### config.mk
export PLATFORM = asap7
export DESIGN_NAME = rv32i_hazard_ctrl
export DESIGN_NICKNAME = d
export VERILOG_FILES = /design/src/rtl/rv32i_hazard_ctrl.sv
export SDC_FILE = /design/constraint.sdc
export NUM_CORES = 1
export LEC_CHECK = 0
export BUFFER_PORTS_ARGS = -buffer_cell BUFx3_ASAP7_75t_R
export CAP_MARGIN = 20
export CORE_MARGIN = 1
export CORE_UTILIZATION = 45
export CORNER = BC
export CTS_CLUSTER_DIAMETER = 15
export DETAILED_ROUTE_END_ITERATION = 10
export GPL_TIMING_DRIVEN = 1
export PLACE_DENSITY = 0.73
export SLEW_MARGIN = 10
export SYNTH_ARGS = -nofsm -noshare
export SYNTH_HDL_FRONTEND = slang
export SYNTH_SLANG_ARGS = --single-unit
### constraint.sdc
# times in ps, capacitances in fF
create_clock -name clk_i -period 280 [get_ports clk_i]
set_clock_uncertainty 5 [all_clocks]
set_input_delay 42 -clock clk_i [delete_from_list [all_inputs] [get_ports clk_i]]
set_output_delay 42 -clock clk_i [all_outputs]
set_load 5 [all_outputs]
### src/rtl/rv32i_hazard_ctrl.sv
// RV32I decode-stage hazard controller: RAW stall or forwarding select, branch flush, perf counters.
// stall_o is combinational; EX-side outputs are registered one cycle after decode.
module rv32i_hazard_ctrl #(
    parameter int DEPTH        = 3,
    parameter int FORWARD_EN   = 0,
    parameter int FLUSH_CYCLES = 1,
    parameter int CNT_W        = 16
) (
    input  logic                       clk_i,
    input  logic                       reset_i,
    input  logic [31:0]                instruction_i,
    input  logic                       redirect_i,
    output logic                       stall_o,
    output logic                       bubble_o,
    output logic [31:0]                inst_exec_o,
    output logic [$clog2(DEPTH+1)-1:0] fwd_rs1_sel_o,
    output logic [$clog2(DEPTH+1)-1:0] fwd_rs2_sel_o,
    output logic [CNT_W-1:0]           stall_cnt_o,
    output logic [CNT_W-1:0]           flush_cnt_o
);
    localparam int          SW  = $clog2(DEPTH + 1);
    localparam logic [31:0] NOP = 32'h0000_0013;

    localparam logic [6:0] OP_R     = 7'b0110011;
    localparam logic [6:0] OP_B     = 7'b1100011;
    localparam logic [6:0] OP_S     = 7'b0100011;
    localparam logic [6:0] OP_IMM   = 7'b0010011;
    localparam logic [6:0] OP_LOAD  = 7'b0000011;
    localparam logic [6:0] OP_JALR  = 7'b1100111;
    localparam logic [6:0] OP_JAL   = 7'b1101111;
    localparam logic [6:0] OP_LUI   = 7'b0110111;
    localparam logic [6:0] OP_AUIPC = 7'b0010111;

    typedef struct packed {
        logic       vld;
        logic [4:0] rd;
        logic       ld;
    } sb_t;

    sb_t             sb_q [1:DEPTH];
    sb_t             sb_d [1:DEPTH];
    logic [31:0]     exec_q, exec_d;
    logic            bubble_q, bubble_d;
    logic [SW-1:0]   fwd1_q, fwd1_d, fwd2_q, fwd2_d;
    logic [CNT_W-1:0] stall_cnt_q, stall_cnt_d, flush_cnt_q, flush_cnt_d;
    logic [1:0]      flush_q, flush_d;

    logic [4:0]      rs1, rs2, rd;
    logic            use1, use2, wr, is_ld;
    logic            m1, m2;
    logic [SW-1:0]   sel1, sel2;
    logic            hazard, squash, insert;

    assign rs1 = instruction_i[19:15];
    assign rs2 = instruction_i[24:20];
    assign rd  = instruction_i[11:7];

    always_comb begin
        use1  = 1'b0;
        use2  = 1'b0;
        wr    = 1'b0;
        is_ld = 1'b0;
        case (instruction_i[6:0])
            OP_R:                   begin use1 = 1'b1; use2 = 1'b1; wr = 1'b1; end
            OP_B, OP_S:             begin use1 = 1'b1; use2 = 1'b1; end
            OP_IMM, OP_JALR:        begin use1 = 1'b1; wr = 1'b1; end
            OP_LOAD:                begin use1 = 1'b1; wr = 1'b1; is_ld = 1'b1; end
            OP_JAL, OP_LUI, OP_AUIPC: wr = 1'b1;
            default:                ;
        endcase
    end

    // Scan oldest to youngest so the youngest producer overwrites the select.
    always_comb begin
        m1   = 1'b0;
        m2   = 1'b0;
        sel1 = '0;
        sel2 = '0;
        for (int j = DEPTH; j >= 1; j--) begin
            if (sb_q[j].vld && sb_q[j].rd != 5'd0) begin
                if (use1 && sb_q[j].rd == rs1) begin
                    m1   = 1'b1;
                    sel1 = SW'(j);
                end
                if (use2 && sb_q[j].rd == rs2) begin
                    m2   = 1'b1;
                    sel2 = SW'(j);
                end
            end
        end
    end

    always_comb begin
        if (FORWARD_EN != 0)
            hazard = sb_q[1].ld && ((m1 && sel1 == SW'(1)) || (m2 && sel2 == SW'(1)));
        else
            hazard = m1 || m2;
    end

    assign squash  = redirect_i || (flush_q != 2'd0);
    assign stall_o = hazard && !squash;
    assign insert  = stall_o || squash;

    always_comb begin
        sb_d[1] = insert ? '0 : '{vld: wr && (rd != 5'd0), rd: rd, ld: is_ld};
        for (int k = 2; k <= DEPTH; k++)
            sb_d[k] = sb_q[k-1];
        exec_d   = insert ? NOP : instruction_i;
        bubble_d = insert;
        fwd1_d   = (FORWARD_EN != 0 && !insert) ? sel1 : '0;
        fwd2_d   = (FORWARD_EN != 0 && !insert) ? sel2 : '0;
        if (redirect_i)
            flush_d = 2'(FLUSH_CYCLES - 1);
        else if (flush_q != 2'd0)
            flush_d = flush_q - 2'd1;
        else
            flush_d = flush_q;
        stall_cnt_d = (stall_o && stall_cnt_q != '1) ? stall_cnt_q + CNT_W'(1) : stall_cnt_q;
        flush_cnt_d = (squash && flush_cnt_q != '1) ? flush_cnt_q + CNT_W'(1) : flush_cnt_q;
    end

    always_ff @(posedge clk_i or posedge reset_i) begin
        if (reset_i) begin
            for (int k = 1; k <= DEPTH; k++)
                sb_q[k] <= '0;
            exec_q      <= NOP;
            bubble_q    <= 1'b1;
            fwd1_q      <= '0;
            fwd2_q      <= '0;
            flush_q     <= 2'd0;
            stall_cnt_q <= '0;
            flush_cnt_q <= '0;
        end else begin
            for (int k = 1; k <= DEPTH; k++)
                sb_q[k] <= sb_d[k];
            exec_q      <= exec_d;
            bubble_q    <= bubble_d;
            fwd1_q      <= fwd1_d;
            fwd2_q      <= fwd2_d;
            flush_q     <= flush_d;
            stall_cnt_q <= stall_cnt_d;
            flush_cnt_q <= flush_cnt_d;
        end
    end

    assign inst_exec_o   = exec_q;
    assign bubble_o      = bubble_q;
    assign fwd_rs1_sel_o = fwd1_q;
    assign fwd_rs2_sel_o = fwd2_q;
    assign stall_cnt_o   = stall_cnt_q;
    assign flush_cnt_o   = flush_cnt_q;
endmodule

* Word level (Yosys, flattened, before mapping)
Index checks and enable logic that the tools add are counted.
Storage, ports and cells: flip-flop bits (word level) 85
Cells by class: mux-type cells 20, reductions and logical operators 26, equality and inequality tests 17, add/subtract/negate cells 3
Operators by type and width (count):
- adder 16 x 1 -> 16 bit (second input constant) | 2
- 2-to-1 mux 32 bit | 1
- inequality test 16 bit (second input constant) | 2
- == test 5 bit | 6
- == test 7 x 6 -> 1 bit (second input constant) | 3
- == test 7 bit (second input constant) | 3
- nonzero test 5 bit | 4
- 2-to-1 mux 1 bit | 16
- == test 7 x 5 -> 1 bit (second input constant) | 2
- logical AND 1 bit | 13
- == test 7 x 2 -> 1 bit (second input constant) | 1
- 2-to-1 mux 7 bit | 1
- OR reduction 7 bit | 1
- OR reduction 6 bit | 1
- 2-to-1 mux 2 bit | 2
- nonzero test 2 bit | 2
- logical OR 1 bit | 3
- OR reduction 3 bit | 1
- subtractor 2 x 1 -> 2 bit (second input constant) | 1
- zero test 1 bit | 1

* Longest topological paths before layout
Gate-level depths: netlist of run 1.
word-level depth 14, gate-level depth with buffers 8, mapped depth without buffers 7

* Worst setup path before layout of run 1
No wires, ideal clock.
kind register to register, start register stall_cnt_q[1] (netlist: stall_cnt_o[1]), end register stall_cnt_q[6] (netlist: stall_cnt_o[6]), library setup time 15.6 ps, slack -1.3 ps, stages on the path, launching flop included 9, arrival 260.7 ps, path through DFFASRHQNx1 -> OR5x1 -> OR5x2 -> OR3x2 -> NOR2x1 -> AO221x2 -> BUFx6f -> OR3x2 -> XNOR2x1
Between the ends: longest elaborated chain between the ends 2, elaborated cells on any way between the ends 3, classes of those cells 1 x add/sub; 1 x eq/ne; 1 x reduce/logical
Ends and longest elaborated chain:
- from (decl) | RTL line 45 | logic [CNT_W-1:0] stall_cnt_q, stall_cnt_d, flush_cnt_q, flush_cnt_d;
- from (signal assigned) | RTL line 141 | stall_cnt_q <= stall_cnt_d;
- branches (longest 2 deep; another with adder 16 x 1 -> 16 bit)
Parallel ways; which one is timed is not known. A chain may end at the register's enable or synchronous reset.

* Worst setup path in the final report of run 1
start register sb_q[3] (netlist bit), end output port stall_o
Between the ends: longest elaborated chain between the ends 10, elaborated cells on any way between the ends 20, classes of those cells 2 x eq/ne; 12 x mux; 6 x reduce/logical
Ends and longest elaborated chain:
- from (decl) | RTL line 40 | sb_t sb_q [1:DEPTH];
- from (signal, indexed assignment) | RTL line 135 | sb_q[k] <= sb_d[k];
- == test 5 bit (on tied branches) | RTL line 81, 85
- logical AND 1 bit (on tied branches) | RTL line 81, 85
- 2-to-1 mux 1 bit (on tied branches) | RTL line 81, 85
- 2-to-1 mux 1 bit | RTL line 80 | if (sb_q[j].vld && sb_q[j].rd != 5'd0) begin
- 2-to-1 mux 1 bit (on tied branches) | RTL line 81, 85
- 2-to-1 mux 1 bit | RTL line 80
- 2-to-1 mux 1 bit (on tied branches) | RTL line 81, 85
- 2-to-1 mux 1 bit | RTL line 80
- logical OR 1 bit * | RTL line 97 | hazard = m1 || m2;
- logical AND 1 bit * | RTL line 101 | assign stall_o = hazard && !squash;
- to (decl) | RTL line 13 | output logic stall_o,
Every way passes the cells marked *; elsewhere a longest branch is shown, timed or not.

==> results.yml, run 1 <==
worst_setup_path:
  crit_arrival_ps: 246
  path_class: "flip-flop to output pin"
  path_common_cell: "OR4x1"
  cp-end-kind: "output pin"
  cp.required_ps: 233
  crit_chain: "XNOR2x2 > OR4x1 > OR4x1 > AO21x1 > AND2x2 > NOR2x1 > BUFx3"
  path_max_fanout: 3
  max_stage_delay_ps: 52
  startpoint_type: "flip-flop"
  worst_path_max_delay_cell: "DFFASRHQNx1"
die:
  fp-row-count: 40
  die-width_um: 13.1
  core_area_um2: 119
  io_pins: 105
  initial_core_util: 0.465
  fp.dieH_um: 13.1
  die_area_um2: 171
timing:
  relSlewSlack: 0.713
  setup_viol: 1
  period_share: 1.05
  min_period_ps: 293
  fmax_mhz: 3410
  finalMaxSlewViolations: 0
  hold_ws_ps: 3.11
  setup_slack_ps: -13.1
  tns_ps: -13.1
  rsz0062_at_grt: "true"
  worst_pin_slew_ps: 92.0
  hold_violations: 0
pwr:
  p_per_area_mw_per_mm2: 12800
  p_leak_nw: 40.7
  design_power_total_mw: 0.947
  ir_drop_v: 0.00638
clock_network:
  insertion_delay_ps: 47
  cts_resized: 0
  cts_tree: "built"
  cts_buffer_depth: 2
  clock-sinks: 80
  cts-root-buf: "BUFx4"
  ctsHtreeMaxLevel: 3
  cts-buffers-inserted: 9
  cts.reportedPaths.clkPinSlew_ps: 19
yosys:
  synth-main-ff-cell: "DFFASRHQNx1"
  netlist.area_leader.share: 0.548
  synth_top_cell_by_area: "DFFASRHQNx1"
  synth-seq-area-share: 0.548
  synth-seq-cells: 80
  yosysUniqueCellTypes: 30
  synth_area_leaders: "DFFASRHQNx1 (55%), XNOR2x2 (7.2%), INVx1 (6.6%), AND2x2 (6.0%), XOR2x2 (5.8%)"
  syn_avg_cell_area_um2: 0.159
  synth_cells: 349
  netlist_area_um2: 55.4
  async_reset_ff_frac: 1.00
  synth_warnings: 1
global_routing:
  grt_use_total: 0.0768
  grt-ovfl-total: 0
  busiest_layer: "M2"
  grtUsagem3: 0.149
  grtUsagem2: 0.165
  grt_pass1_wl_um: 1660
  grt_max_degree: 43
  first_global_vias: 3654
  use_m4: 0.0329
layout:
  area_delta_synth_final_pct: 33.9
  fill_cells: 611
  drive_gt1_frac: 0.457
  nets: 605
  num_antenna_cells: 0
  final_cells: 655
outcome:
  status: "finished, violations left"
  violations: "negative setup slack"
route:
  drcViolationCount: 0
  ant_nets: 0
  dr.pass1.iters: 3
  initialDrtViolationCount: 114
  wirelength_um: 1050
  vias: 3699
  avgRoutedWirePerCell_um: 1.60
  drt-vias-per-instance: 5.65
place:
  numPortBuffers: 100
  gp_congestion: 0.569
  dp_hpwl_um: 808
  pre_cts_ws_ps: 4.43
  dp.cells: 612
min_path:
  hp-class: "primary input to flip-flop"
run:
  cap_violations: 0
-- sequential cells by signal, summed over array words and instances (netlist names) --
signal       flops
bubble_o         1
flush_cnt_o     16
flush_q          2
inst_exec_o     32
sb_d             7
sb_q             6
stall_cnt_o     16
-- cells in the final DEF (no fill, tap or decap), types with 4 or more instances in the layout --
master	synthesis	final
NOR2x1	5	5
OR2x2	6	6
OAI21x1	8	8
BUFx3	0	120
OA21x2	4	4
DFFASRHQNx1	80	80
BUFx4	0	9
OR5x1	11	11
XNOR2x1	6	6
TIEHIx1	1	80
TIELOx1	1	4
OR4x1	5	5
OR3x1	10	10
BUFx2	12	22
AND2x2	38	38
OR3x2	4	4
XOR2x2	20	20
XNOR2x2	25	25
INVx1	83	82
AND5x1	8	8
AO21x1	4	4
-- routing by layer --
metal,part of all wire,wire length (um)
M7,0,0
M6,0,0
M5,0.045,47
M4,0.11,117
M3,0.49,510
M2,0.35,372
-- what timing repair did --
item	CTS	global route
setup buffers	2	4
setup endpoints to repair	1	5
endpoints found under the hold margin	29	5
hold buffers	17	4
pin swaps	11	7
-- worst max-delay path, delay by kind of cell (launching register included) --
kind	cells	cell delay (ps)
AO/OA/AOI/OAI	1	20
XOR/XNOR	1	28
buffers and inverters	1	19
flip-flops	1	52
AND/OR/NAND/NOR	4	80
-- power by group --
| part | switching, mW | internal, mW |
|---|---|---|
| clock network | 0.150 | 0.144 |
| logic | 0.142 | 0.141 |
| registers | 0.0259 | 0.343 |
-- cell usage after synthesis, types with 2 or more instances --
cell type     n
AND2x2       38
AND3x1        3
AND5x1        8
AO21x1        4
AOI22x1       2
BUFx2        12
DFFASRHQNx1  80
INVx1        83
NAND2x1       3
NOR2x1        5
OA21x2        4
OAI21x1       8
OR2x2         6
OR3x1        10
OR3x2         4
OR4x1         5
OR4x2         3
OR5x1        11
XNOR2x1       6
XNOR2x2      25
XOR2x2       20
-- cell type report --
class | count | area (um2) | share of cell area
tie cells | 84 | 3.67 | 0.0495
clock inverters | 3 | 0.277 | 0.00374
multi-input cells | 171 | 20.3 | 0.274
flip-flops and latches | 80 | 30.3 | 0.409
clock buffers | 13 | 1.57 | 0.0212
inverters | 83 | 3.65 | 0.0492
repair buffers | 141 | 12.0 | 0.162
well taps | 80 | 2.33 | 0.0315
-- metrics by stage --
step	util	cell area [um2]
floorplan	-	58.9
global placement	0.590	70.2
detailed placement	0.590	70.2
CTS	0.618	73.5
global route	0.623	74.2
finish	0.623	74.2
-- logic make-up after synthesis --
group	synth area share
AO/OA/AOI/OAI	0.0413
XOR/XNOR	0.149
buffers and inverters	0.0840
flip-flops	0.548
other	0.00158
AND/OR/NAND/NOR	0.176
-- worst paths after layout --
check	from	slack, ps	to	cells after the start
setup / recovery	sb_q[3]$_DFF_PP0_	-13	stall_o	7
hold / removal	instruction_i[2]	3	inst_exec_o[2]$_DFF_PP0_	2
setup reg to reg	stall_cnt_o[4]$_DFFE_PP0P_	5	stall_cnt_o[12]$_DFFE_PP0P_	7
hold reg to reg	sb_d[13]$_DFF_PP0_	31	sb_d[6]$_DFF_PP0_	1
max in group asynchronous	reset_i	183	inst_exec_o[1]$_DFF_PP1_	4
min in group asynchronous	reset_i	9	inst_exec_o[17]$_DFF_PP0_	3
Power figures use the tool's default switching activity.
==> inputs of run 2 (changes only) <==
CELL_PAD_IN_SITES_DETAIL_PLACEMENT = 1   (was not set)
CELL_PAD_IN_SITES_GLOBAL_PLACEMENT = 1   (was not set)
CORE_UTILIZATION = 39   (was 45)
PLACE_DENSITY = 0.77   (was 0.73)
==> run 2 against run 1 <==
The run still ends with negative setup slack unresolved. Total power grew 1.9%. Largest cell class unchanged. Critical endpoint unchanged. Combinational power is essentially flat. Non-clock buffer count did not move. Critical path type unchanged. Global-route usage shrank 0.17 points. Core utilization down 8.3 points. Sequential power is essentially flat. Die area up 13%. Wire length up 9.0%. Cell count is 0.92% higher. Via count increased by 2.2%. Worst setup slack got worse by 0.078 ps. Design area grew 0.47%.
==> results.yml, run 2 (same netlist as run 1, synthesis figures left out) <==
outcome:
  status: "finished, violations left"
  violations: "negative setup slack"
die:
  fp.dieH_um: 13.9
  io_pins: 105
  fp-row-count: 43
  die_area_um2: 194
  core_area_um2: 138
  die-width_um: 13.9
  initial_core_util: 0.401
worst_setup_path:
  path_max_fanout: 4
  startpoint_type: "flip-flop"
  max_stage_delay_ps: 56
  cp.required_ps: 233
  worst_path_max_delay_cell: "DFFASRHQNx1"
  crit_chain: "XOR2x2 > AND5x1 > AOI22x1 > AO21x1 > AND2x2 > NOR2x1 > BUFx3"
  cp-end-kind: "output pin"
  crit_family: "simple AND/OR/NAND/NOR gates"
  reg2reg_setup_slack_ps: -2
  critPathBufInv: 1
  path_class: "flip-flop to output pin"
  crit_arrival_ps: 246
layout:
  final_cells: 661
  layout_common_cells: "BUFx3 (120), INVx1 (82), DFFASRHQNx1 (80), TIEHIx1 (80), AND2x2 (38)"
  multi_input_area_um2: 20.3
  fill_cells: 960
  nets: 605
  seq_area_um2: 30.3
  num_antenna_cells: 0
  largest_reg_flops: 32
  drive_gt1_frac: 0.457
  final_core_util: 0.540
  layout_commonest_cell: "BUFx3"
  area_delta_synth_final_pct: 34.6
pwr:
  design_power_total_mw: 0.965
  power_frac_clock: 0.322
  cell_internal_pwr_mw: 0.652
  p_switching_mw: 0.313
  ir_drop_v: 0.00469
  pwr-share-comb: 0.294
  p_sw_frac: 0.324
  p_leak_nw: 40.8
  p_seq_frac: 0.384
  p_per_area_mw_per_mm2: 13000
route:
  vias: 3782
  wirelength_um: 1140
  dr.pass1.iters: 4
  drcViolationCount: 0
  ant_nets: 0
  initialDrtViolationCount: 107
  avgRoutedWirePerCell_um: 1.73
  drt-vias-per-instance: 5.72
clock_network:
  cts_tree: "built"
  cts-buffers-inserted: 9
  cts-root-buf: "BUFx4"
  ctsHtreeMaxLevel: 3
  insertion_delay_ps: 47
  cts.reportedPaths.clkPinSlew_ps: 18
  clock-sinks: 80
  cts_resized: 0
  cts_buffer_depth: 2
global_routing:
  grt-ovfl-total: 0
  grt_max_degree: 36
  grt_use_total: 0.0751
  first_global_vias: 3855
  grt_pass1_wl_um: 1830
timing:
  finalMaxSlewViolations: 0
  relSlewSlack: 0.624
  setup_viol: 3
  hold_ws_ps: 3.76
  worst_pin_slew_ps: 120
  fmax_mhz: 3410
  setup_slack_ps: -13.1
  period_share: 1.05
  hold_violations: 0
  min_period_ps: 293
  rsz0062_at_grt: "true"
place:
  numPortBuffers: 100
  pre_cts_ws_ps: 2.77
  dp_hpwl_um: 900
  dp.cells: 618
  gp_congestion: 0.523
min_path:
  hp-class: "primary input to flip-flop"
run:
  cap_violations: 0
==> run 2: changes by cell type in the layout (fill, tap and decap cells not counted) <==
cell / delta
INVx3: +1
BUFx6f: +1
BUFx12: +1
INVx4: -2
INVx5: -1
==> run 2: stage by stage <==
step	instance area (um2)	TNS (ps)
6_report	74.5	-16.1
5_1_grt	74.5	-41.9
2_1_floorplan	58.9	-1.53
3_5_place_dp	70.5	0
4_1_cts	74.1	-10.7
3_3_place_gp	70.5	0
==> run 2: worst min-delay path: stages <==
cell	delay [ps]
BUFx3	10
OR3x1	11
INVx1	5
==> run 2: final timing paths <==
| kind | cells after the start | to | start |
|---|---|---|---|
| worst min-delay path | 3 | flush_q[1]$_DFFE_PP0P_ | redirect_i |
| max in group asynchronous | 3 | stall_cnt_o[15]$_DFFE_PP0P_ | reset_i |
| worst max register to register | 8 | stall_cnt_o[10]$_DFFE_PP0P_ | inst_exec_o[8]$_DFF_PP0_ |
| worst min register to register | 1 | sb_d[6]$_DFF_PP0_ | sb_d[13]$_DFF_PP0_ |
| worst max-delay path | 7 | stall_o | inst_exec_o[8]$_DFF_PP0_ |
| min in group asynchronous | 2 | flush_cnt_o[10]$_DFFE_PP0P_ | reset_i |
==> run 2: per-layer routing <==
| metal | up-vias | track usage | wire length, um |
|---|---|---|---|
| M1 | 1421 | - | - |
| M2 | 2070 | 0.158 | 411 |
| M3 | 224 | 0.146 | 554 |
| M4 | 67 | 0.0248 | 101 |
| M5 | 0 | 0.0424 | 76 |
| M6 | 0 | 0 | 0 |
| M7 | - | 0 | 0 |
==> run 2: cell type report <==
cell class | count | share of cell area
flip-flops and latches | 80 | 0.407
multi-input cells | 171 | 0.272
repair buffers | 141 | 0.162
tie cells | 84 | 0.0493
inverters | 83 | 0.0489
well taps | 86 | 0.0337
clock buffers | 15 | 0.0252
clock inverters | 1 | 0.000978
==> run 2: power groups by stage <==
stage / combinational [mW] / clock [mW] / sequential (mW)
3_5_place_dp: 0.279 / 0 / 0.379
6_report: 0.284 / 0.311 / 0.370
4_1_cts: 0.285 / 0.317 / 0.371
5_1_grt: 0.296 / 0.330 / 0.372
2_1_floorplan: 0.188 / 0 / 0.380
3_3_place_gp: 0.275 / 0 / 0.378
==> run 2: repair_timing <==
item | in CTS | in global routing
pin swaps | 11 | 12
endpoints found under the hold margin | 17 | 4
setup endpoints to repair | 4 | 5
setup buffers | 5 | 2
hold buffers | 17 | 3
==> inputs of run 3 (changes only) <==
CORE_MARGIN = 2   (was 1)
MAX_ROUTING_LAYER = M5   (was not set)
==> run 3 against run 2 <==
The flow still finishes with violations (negative setup slack). Count of clock-buffer cells in the layout is 3 lower. Via count is 1.4% lower. Worst setup slack better by 5.1 ps. Cell count is 0.45% higher. Total power is 2.4% lower.
==> results.yml, run 3 (same netlist as run 1, synthesis figures left out) <==
global_routing:
  grt-ovfl-total: 0
  grt_max_degree: 36
  first_global_vias: 3806
  grt_use_total: 0.0804
  grt_pass1_wl_um: 1930
pwr:
  design_power_total_mw: 0.942
  ir_drop_v: 0.00419
  p_per_area_mw_per_mm2: 12600
  p_leak_nw: 41.1
place:
  dp_hpwl_um: 978
  pre_cts_ws_ps: 1.67
  place_area_um2: 70.4
  numPortBuffers: 100
  gp_congestion: 0.573
outcome:
  violations: "negative setup slack"
  status: "finished, violations left"
timing:
  rsz0062_at_grt: "true"
  worst_pin_slew_ps: 105
  finalMaxSlewViolations: 0
  hold_violations: 0
  relSlewSlack: 0.671
  fmax_mhz: 3470
  setup_slack_ps: -8.04
  hold_ws_ps: 2.17
  min_period_ps: 288
  setup_viol: 4
  period_share: 1.03
worst_setup_path:
  crit_arrival_ps: 241
  cp-end-kind: "output pin"
  cp.required_ps: 233
  path_max_fanout: 3
  startpoint_type: "flip-flop"
  path_class: "flip-flop to output pin"
route:
  ant_nets: 0
  avgRoutedWirePerCell_um: 1.89
  drcViolationCount: 0
  dr.pass1.iters: 3
  vias: 3729
  wl_m3_um: 595
  wirelength_um: 1260
  top_layer_used: "M5"
  drt-vias-per-instance: 5.62
  wl_m2_um: 433
  initialDrtViolationCount: 55
  wl_m4_um: 130
die:
  io_pins: 105
  fp-row-count: 43
  core_area_um2: 137
  die-width_um: 15.9
  die_area_um2: 253
  fp.dieH_um: 15.9
  initial_core_util: 0.403
clock_network:
  clock-sinks: 80
  cts-buffers-inserted: 9
  cts_buffer_depth: 2
  insertion_delay_ps: 48
  cts.reportedPaths.clkPinSlew_ps: 19
  ctsHtreeMaxLevel: 3
  cts_tree: "built"
  cts-root-buf: "BUFx4"
layout:
  drive_gt1_frac: 0.467
  final_core_util: 0.547
  nets: 608
  stdcell_area_um2: 75.0
  largest_reg_flops: 32
  num_antenna_cells: 0
  area_delta_synth_final_pct: 35.6
  layout_commonest_cell: "BUFx3"
  layout_common_cells: "BUFx3 (115), INVx1 (82), DFFASRHQNx1 (80), TIEHIx1 (80), AND2x2 (37)"
min_path:
  hp-class: "primary input to flip-flop"
run:
  cap_violations: 0
run 3: critical path, cell delays in order (launching register included):
cell         delay (ps)
DFFASRHQNx1          51
XNOR2x2              27
OR5x1                34
OR3x1                20
AO21x1               19
AND2x4               17
NOR2x2                8
BUFx6f               15
run 3: routing by layer:
| layer | GRT usage | up-vias |
|---|---|---|
| M1 | - | 1429 |
| M3 | 0.120 | 199 |
| M4 | 0.0319 | 72 |
| M5 | 0.0345 | 0 |
| M7 | - | - |
| M2 | 0.118 | 2029 |
| M6 | - | 0 |
run 3: final timing paths:
kind	startpoint	endpoint	slack (ps)	cells past startpoint
setup / recovery	sb_q[3]$_DFF_PP0_	stall_o	-8	7
hold / removal	instruction_i[4]	inst_exec_o[4]$_DFF_PP1_	2	3
setup reg to reg	sb_q[3]$_DFF_PP0_	stall_cnt_o[10]$_DFFE_PP0P_	-3	8
hold reg to reg	sb_d[6]$_DFF_PP0_	sb_q[6]$_DFF_PP0_	30	1
max in group asynchronous	reset_i	sb_d[3]$_DFF_PP0_	197	3
min in group asynchronous	reset_i	flush_cnt_o[9]$_DFFE_PP0P_	3	2
run 3: power by group:
| group | switching (mW) | internal (mW) | total (mW) |
|---|---|---|---|
| logic | 0.145 | 0.143 | 0.288 |
| clock network | 0.155 | 0.129 | 0.285 |
| registers | 0.0267 | 0.343 | 0.370 |
run 3: what timing repair did:
action	4_1_cts	5_1_grt
setup buffers	3	3
endpoints found under the hold margin	18	7
endpoints found under the setup margin	1	5
pin swaps	20	3
gates resized for setup	6	1
hold buffers	19	7
run 3: cell type report:
| type | count | area [um2] |
|---|---|---|
| fillers | 970 | 62.3 |
| flip-flops and latches | 80 | 30.3 |
| multi-input cells | 171 | 20.8 |
| repair buffers | 144 | 12.4 |
| tie cells | 84 | 3.67 |
| inverters | 83 | 3.65 |
| well taps | 86 | 2.51 |
| clock buffers | 12 | 1.40 |
| clock inverters | 4 | 0.321 |
run 3: through the flow:
step | cells | TNS [ps]
after global routing | 664 | -35.9
after detailed placement | 616 | 0
after floorplan | 431 | -1.53
final | 664 | -15.1
after global placement | 616 | 0
after CTS | 654 | -17.5
